## src/rtl/instr_mem_if.sv

```systemverilog
// Fetch/response/load bus between the fetch stage and the instruction memory.
// The master side is the fetch stage and the program loader; the slave side is the memory.
interface instr_mem_if #(
    parameter int DATA_W = 32,
    parameter int ADDR_W = 32
);
    logic              fetch_valid;
    logic              fetch_ready;
    logic [ADDR_W-1:0] fetch_addr;
    logic              rsp_valid;
    logic              rsp_ready;
    logic [DATA_W-1:0] rsp_instr;
    logic              rsp_fault;
    logic              flush;
    logic              load_en;
    logic [ADDR_W-1:0] load_addr;
    logic [DATA_W-1:0] load_data;
    logic              load_err;

    modport master (
        output fetch_valid, fetch_addr, rsp_ready, flush, load_en, load_addr, load_data,
        input  fetch_ready, rsp_valid, rsp_instr, rsp_fault, load_err
    );

    modport slave (
        input  fetch_valid, fetch_addr, rsp_ready, flush, load_en, load_addr, load_data,
        output fetch_ready, rsp_valid, rsp_instr, rsp_fault, load_err
    );
endinterface

```

## src/rtl/instr_mem_sync.sv

```systemverilog
// Synchronous-read instruction memory with a one-entry response register,
// run-time program load port and fault reporting for bad fetch/load addresses.
module instr_mem_sync #(
    parameter int                DATA_W     = 32,
    parameter int                ADDR_W     = 32,
    parameter int                DEPTH      = 64,
    parameter int                BYTE_ADDR  = 1,
    parameter logic [DATA_W-1:0] FAULT_WORD = DATA_W'(32'hE1A00000)
) (
    input logic          clk,
    input logic          rst_n,
    instr_mem_if.slave   bus
);
    localparam int IW = $clog2(DEPTH);

    logic [DATA_W-1:0] mem [DEPTH];

    logic              vld_p1;
    logic [DATA_W-1:0] instr_p1;
    logic              fault_p1;
    logic              err_p1;
    logic              accept;
    logic              fetch_bad;
    logic              load_bad;

    function automatic logic [ADDR_W-1:0] to_idx(input logic [ADDR_W-1:0] a);
        if (BYTE_ADDR != 0) return a >> 2;
        return a;
    endfunction

    // Range test keeps the full index width, so large addresses never alias into the array.
    function automatic logic addr_bad(input logic [ADDR_W-1:0] a);
        logic mis;
        mis = (BYTE_ADDR != 0) && (a[1:0] != 2'b00);
        return mis || ((to_idx(a) >> IW) != '0);
    endfunction

    assign fetch_bad       = addr_bad(bus.fetch_addr);
    assign load_bad        = addr_bad(bus.load_addr);
    assign bus.fetch_ready = rst_n && !bus.flush && !bus.load_en && (!vld_p1 || bus.rsp_ready);
    assign accept          = bus.fetch_valid && bus.fetch_ready;

    always_ff @(posedge clk) begin
        if (rst_n && bus.load_en && !load_bad) begin
            mem[IW'(to_idx(bus.load_addr))] <= bus.load_data;
        end
    end

    // p0 -> p1: request accepted at this edge becomes the held response
    always_ff @(posedge clk) begin
        if (!rst_n) begin
            vld_p1   <= 1'b0;
            instr_p1 <= '0;
            fault_p1 <= 1'b0;
            err_p1   <= 1'b0;
        end else begin
            err_p1 <= bus.load_en && load_bad;
            if (accept) begin
                vld_p1   <= 1'b1;
                instr_p1 <= fetch_bad ? FAULT_WORD : mem[IW'(to_idx(bus.fetch_addr))];
                fault_p1 <= fetch_bad;
            end else if (bus.flush || bus.rsp_ready) begin
                vld_p1 <= 1'b0;
            end
        end
    end

    assign bus.rsp_valid = vld_p1;
    assign bus.rsp_instr = instr_p1;
    assign bus.rsp_fault = fault_p1;
    assign bus.load_err  = err_p1;
endmodule

```

## src/flat_wrapper.sv

```systemverilog
// flat-port wrapper written by rule: the top's interface ports become plain ports
module instr_mem_sync_flat 
#(
    parameter int                DATA_W     = 32,
    parameter int                ADDR_W     = 32,
    parameter int                DEPTH      = 64,
    parameter int                BYTE_ADDR  = 1,
    parameter logic [DATA_W-1:0] FAULT_WORD = DATA_W'(32'hE1A00000)
)
  (clk, rst_n, bus_fetch_valid, bus_fetch_addr, bus_rsp_ready, bus_flush, bus_load_en, bus_load_addr, bus_load_data, bus_fetch_ready, bus_rsp_valid, bus_rsp_instr, bus_rsp_fault, bus_load_err);
  instr_mem_if #(.DATA_W(DATA_W), .ADDR_W(ADDR_W)) bus_i ();
  input logic clk;
  input logic rst_n;
  input wire logic [$bits(bus_i.fetch_valid)-1:0] bus_fetch_valid;
  input wire logic [$bits(bus_i.fetch_addr)-1:0] bus_fetch_addr;
  input wire logic [$bits(bus_i.rsp_ready)-1:0] bus_rsp_ready;
  input wire logic [$bits(bus_i.flush)-1:0] bus_flush;
  input wire logic [$bits(bus_i.load_en)-1:0] bus_load_en;
  input wire logic [$bits(bus_i.load_addr)-1:0] bus_load_addr;
  input wire logic [$bits(bus_i.load_data)-1:0] bus_load_data;
  output wire logic [$bits(bus_i.fetch_ready)-1:0] bus_fetch_ready;
  output wire logic [$bits(bus_i.rsp_valid)-1:0] bus_rsp_valid;
  output wire logic [$bits(bus_i.rsp_instr)-1:0] bus_rsp_instr;
  output wire logic [$bits(bus_i.rsp_fault)-1:0] bus_rsp_fault;
  output wire logic [$bits(bus_i.load_err)-1:0] bus_load_err;
  assign bus_i.fetch_valid = bus_fetch_valid;
  assign bus_i.fetch_addr = bus_fetch_addr;
  assign bus_i.rsp_ready = bus_rsp_ready;
  assign bus_i.flush = bus_flush;
  assign bus_i.load_en = bus_load_en;
  assign bus_i.load_addr = bus_load_addr;
  assign bus_i.load_data = bus_load_data;
  assign bus_fetch_ready = bus_i.fetch_ready;
  assign bus_rsp_valid = bus_i.rsp_valid;
  assign bus_rsp_instr = bus_i.rsp_instr;
  assign bus_rsp_fault = bus_i.rsp_fault;
  assign bus_load_err = bus_i.load_err;
  instr_mem_sync #(.DATA_W(DATA_W), .ADDR_W(ADDR_W), .DEPTH(DEPTH), .BYTE_ADDR(BYTE_ADDR), .FAULT_WORD(FAULT_WORD)) u_core (.clk(clk), .rst_n(rst_n), .bus(bus_i));
endmodule
```

## config.mk

```make
export PLATFORM = ihp-sg13g2
export DESIGN_NAME = instr_mem_sync_flat
export DESIGN_NICKNAME = d
export VERILOG_FILES = /design/src/rtl/instr_mem_if.sv /design/src/rtl/instr_mem_sync.sv /design/src/flat_wrapper.sv
export SDC_FILE = /design/constraint.sdc
export NUM_CORES = 2
export LEC_CHECK = 0
export BUFFER_PORTS_ARGS = -buffer_cell sg13g2_buf_2
export CAP_MARGIN = 10
export CORE_ASPECT_RATIO = 0.5
export CORE_MARGIN = 20
export CORE_UTILIZATION = 40
export DETAILED_ROUTE_END_ITERATION = 16
export REMOVE_ABC_BUFFERS = 1
export SYNTH_ARGS = -nofsm -noshare
export SYNTH_HDL_FRONTEND = slang
export SYNTH_SLANG_ARGS = --single-unit
```

## constraint.sdc

```tcl
create_clock -name clk -period 1.9 [get_ports clk]
set_input_delay 0.38 -clock clk [delete_from_list [all_inputs] [get_ports clk]]
set_output_delay 0.38 -clock clk [all_outputs]
set_load 0.02 [all_outputs]
```

Yosys cells after proc, flatten, opt, wreduce, memory -nomap -nowiden
Memory sizes are Yosys's and may differ from the RTL's.
Index checks and enable logic that the tools add are counted.
{"block": "op_classes", "n_reduce_logical": 20, "muxes": 5}
{"operator": "32-bit nonzero test", "count": 2}
{"operator": "32-bit two-way mux", "count": 1}
{"operator": "1-bit logical AND", "count": 7}
{"operator": "2-bit nonzero test", "count": 3}
{"operator": "1-bit logical NOT", "count": 4}
{"operator": "1-bit logical OR", "count": 4}
{"operator": "1-bit two-way mux", "count": 4}
{"block": "totals", "regBits": 35, "ram_bits": 2048, "output_inout_bits": 36, "input_bits": 102, "mem_count": 1}
{"name": "u_core.mem", "depth": 64, "word_bits": 32, "rd": 1, "rd_clocked_by_memory_dff": 0, "write_ports": 1, "line_no": "instr_mem_sync.sv:16", "rtl": "logic [DATA_W-1:0] mem [DEPTH];"}

Logic depth before layout (Yosys ltp)
{"block": "depth", "word_depth": 6, "mapped_depth": 11, "depth_no_buf": 7}

Least setup slack after synthesis
No wires, ideal clock.
{"block": "synth_timing", "path_type": "input port to flip-flop", "from": "input port bus_fetch_addr[4]", "to": "register u_core.instr_p1[3], in the netlist u_core.bus.rsp_instr[3]", "setup_slack_ps": 244, "arrival_time_ps": 1530, "path_buffers": 5, "cell_stages": 9, "t_required_ps": 1774, "path_cell_list": "buf_4 buf_8 buf_8 buf_8 buf_4 mux4_1 mux4_1 a22oi_1 nand3_1"}
{"block": "synth_between", "elab_chain_cells": 2}
{"item": "from (decl)", "line_no": "flat_wrapper.sv:15", "rtl": "input wire logic [$bits(bus_i.fetch_addr)-1:0] bus_fetch_addr;"}
{"item": "memory read 64 x 32 bit"}
{"item": "32-bit two-way mux", "line_no": "instr_mem_sync.sv:60", "rtl": "instr_p1 <= fetch_bad ? FAULT_WORD : mem[IW'(to_idx(bus.fetch_addr))];"}
{"item": "to (signal assigned)", "line_no": "instr_mem_sync.sv:60"}
{"item": "to (decl)", "line_no": "instr_mem_sync.sv:19", "rtl": "logic [DATA_W-1:0] instr_p1;"}
Every way passes these cells.
A chain may end at the register's enable or synchronous reset.

Worst setup path after layout
{"block": "layout_timing", "from": "input port bus_fetch_addr[4]", "to": "register u_core.instr_p1[4], in the netlist u_core.bus.rsp_instr[4]"}
Same word-level chain as after synthesis.

==> results_dict.tcl <==
set metrics [dict create \
    r2r_setup_slack_ns 0.26 \
    rows 125 \
    wl_um 427800 \
    placed_area_um2 207100 \
    post_drt_wl_per_cell_um 44.65 \
    clkTransAtPathRegs_ns 0.03 \
    slew_headroom 0.7584 \
    fmax_mhz 515.4 \
    worst-path-buf-inv 6 \
    clock_path_buffers 4 \
    clock-sinks 2083 \
    r2r_cells 8 \
    cpMaxStageDelayCell "nor2_1" \
    antenna_left 0 \
    ys_warn_count 1 \
    ys.flop_type "dfrbpq_1" \
    cpLargestDelayFamily "buffers and inverters" \
    insertion_delay_ns 0.43 \
    fin_area_um2 223900 \
    synthCells 6291 \
    min-delay-start "bus_flush" \
    maxCapViolCount 0 \
    ys_seq_elements 2083 \
    dp.cells 9211 \
    path_cells "buf_2 -> buf_8 -> buf_8 -> buf_16 -> buf_4 -> buf_2 -> mux4_1 -> mux4_1 -> nor2_1 -> nor3_1 -> a21o_1" \
    hpwl_um 330000 \
    powerDensity_nw_per_um2 473.8 \
    port_buffers 137 \
    die_h_um 516.2 \
    vias 58951 \
    post-route-period-util 1.021 \
    cts_tree "built" \
    fin_cells 9582 \
    synth_top_area_share 0.5625 \
    antenna_found_initial 9 \
    die_area_um2 512300 \
    r2r-end "u_core.bus.rsp_instr[0]" \
    worstPathRequired_ns 2.21 \
    fin_skew_ns 0.01421 \
    holdWs_ns 0.1661 \
    timing.final.crit_period_ns 1.940 \
    path_class "in2reg" \
    grt_pass1_vias 64111 \
    ioPinCount 138 \
    hold_path_class "in2reg" \
    yosysTopAreaCell "dfrbpq_1" \
    hold_depth 3 \
    setup_ws_ns -0.04015 \
    grt_max_degree 9 \
    die_w_um 992.4 \
    critical_path.max_fanout 8 \
    syn_area_um2 181400 \
    yosysMostFrequentCell "mux2_1" \
    cp-start-kind "input pin" \
    cts_made_buffers 334 \
    ir_drop_uv 15910 \
    drv_fanout 0 \
    cpPeakStageDelay_ns 0.30 \
    drt_iter0_markers 2739 \
    tns_ns -0.04015 \
    drc 0 \
    finalHoldViolCount 0 \
    holdPathEnd "u_core.bus.rsp_valid" \
    grt-ovfl-total 0 \
    r2r_start "u_core.bus.rsp_valid" \
    core_area_um2 449700 \
    tap_cells 0 \
    drive_gt1_frac 0.1504 \
    synthTopCellsByCount "2,159 x mux2_1, 2,083 x dfrbpq_1, 509 x mux4_1" \
    grt_pass1_wl_um 591900 \
    rsz0062_at_grt "false" \
    via_per_inst 6.152 \
    p_leak_uw 15.97 \
    htreeDepth 6 \
    crit_arrival_ns 2.25 \
    synthToLayoutAreaGrowth_pct 23.42 \
    setup_viol 1 \
    seq_area_frac_synth 0.5625 \
    cts_setup_buffers 0 \
    num_antenna_cells 0 \
    final_net_count 9650 \
    cp-end-kind "flip-flop" \
    ys_top_cells_by_area "dfrbpq_1 56%, mux2_1 22%, mux4_1 11%" \
    outcome "finished, violations left" \
    tightest_slew_ns 0.6058 \
    ys_types 34 \
    drv_slew 0 \
    grt_util_all_layers 0.1040 \
    gp_congestion 0.4720 \
    root_buffer "buf_16" \
    violations "negative setup slack" \
    drt_pass1_iterations 5 \
    synth.avg_cell_area_um2 28.84 \
    initial_core_util 0.4034 \
]
==> worst register-to-register path: cells and delay by family, from the launching register on <==
kind	cells	stage delay [ns]
AO/OA/AOI/OAI	1	0.10
buffers and inverters	2	0.27
flip-flops	1	0.17
AND/OR/NAND/NOR	5	0.96
==> power breakdown <==
part / switching, µW / internal [µW]
combinational: 2240 / 1900
sequential: 5.65 / 59400
clock: 14200 / 28300
total: 16400 / 89600
==> worst max path at each step <==
stage / startpoint / to / cells past startpoint / slack (ns)
2_1_floorplan: bus_load_addr[9] / u_core.mem[6][0] / 7 / -0.72
3_3_place_gp: bus_fetch_addr[4] / u_core.bus.rsp_instr[4] / 11 / -0.52
3_5_place_dp: bus_fetch_addr[4] / u_core.bus.rsp_instr[16] / 11 / -0.50
4_1_cts: bus_fetch_addr[5] / u_core.bus.rsp_instr[2] / 11 / 0.05
5_1_grt: bus_fetch_addr[4] / u_core.bus.rsp_instr[0] / 13 / 0.04
6_report: bus_fetch_addr[4] / u_core.bus.rsp_instr[4] / 11 / -0.04
==> sequential cells by signal, summed over array words and instances (netlist names) <==
name and flops:
u_core.bus.rsp_valid 1, u_core.bus.rsp_instr 32, u_core.bus.load_err 1, u_core.bus.rsp_fault 1, u_core.mem 2048
==> routing by layer <==
layer | global-route usage | wire, µm | vias up
Metal1 | - | - | 29789
Metal2 | 0.2313 | 211400 | 28277
Metal3 | 0.1862 | 207700 | 867
Metal4 | 0.001726 | 8190 | 18
Metal5 | 0.0003515 | 498 | -
==> placed cells by master (no fill, tap or decap), drive strengths merged <==
cell type and n:
dlygate4sd3 1, nand4 23, mux2 2159, nand2 91
nor4 24, nor2 133, or4 4, nand3 28
or2 6, and3 4, a21o 9, a22oi 50
nor3 31, tiehi 2083, buf 1962, dfrbpq 2083
or3 1, mux4 509, a21oi 43, inv 20
a221oi 51, nor2b 14, and2 21, o21ai 137
nand2b 93, and4 2
==> final cells by class <==
cell class / instances / area [µm²]
fillers: 23309 / 225900
flip-flops and latches: 2083 / 102000
multi-input cells: 3433 / 65920
repair buffers: 1593 / 23900
clock buffers: 370 / 16780
tie cells: 2083 / 15120
inverters: 20 / 123.4
==> logic make-up (layout without fill, tap and decap cells) <==
kind of cell	count (synthesis)	after routing	share of synthesized area
other	1	2083	0.00004001
AOI/OAI and AO/OA	290	290	0.01670
buffers and inverters	774	1983	0.07415
and+or+nand+nor	475	475	0.02376
muxes	2668	2668	0.3228
DFF	2083	2083	0.5625
==> stage by stage <==
| step | worst slack (ns) | power [µW] | utilization |
|---|---|---|---|
| 5_1_grt | 0.03520 | 107800 | 0.4978 |
| 4_1_cts | 0.04570 | 105900 | 0.4978 |
| 3_3_place_gp | -0.5239 | 63950 | 0.4604 |
| 3_5_place_dp | -0.4952 | 63960 | 0.4604 |
| 6_report | -0.04015 | 106100 | 0.4978 |
| 2_1_floorplan | -0.7216 | 61600 | - |
==> timing repair <==
action / 4_1_cts / 5_1_grt
setup endpoints to repair: 0 / 2
hold endpoints to repair: 0 / 1
resized for setup: 0 / 2
hold buffers: 0 / 1
(Power assumes the default switching activity.)
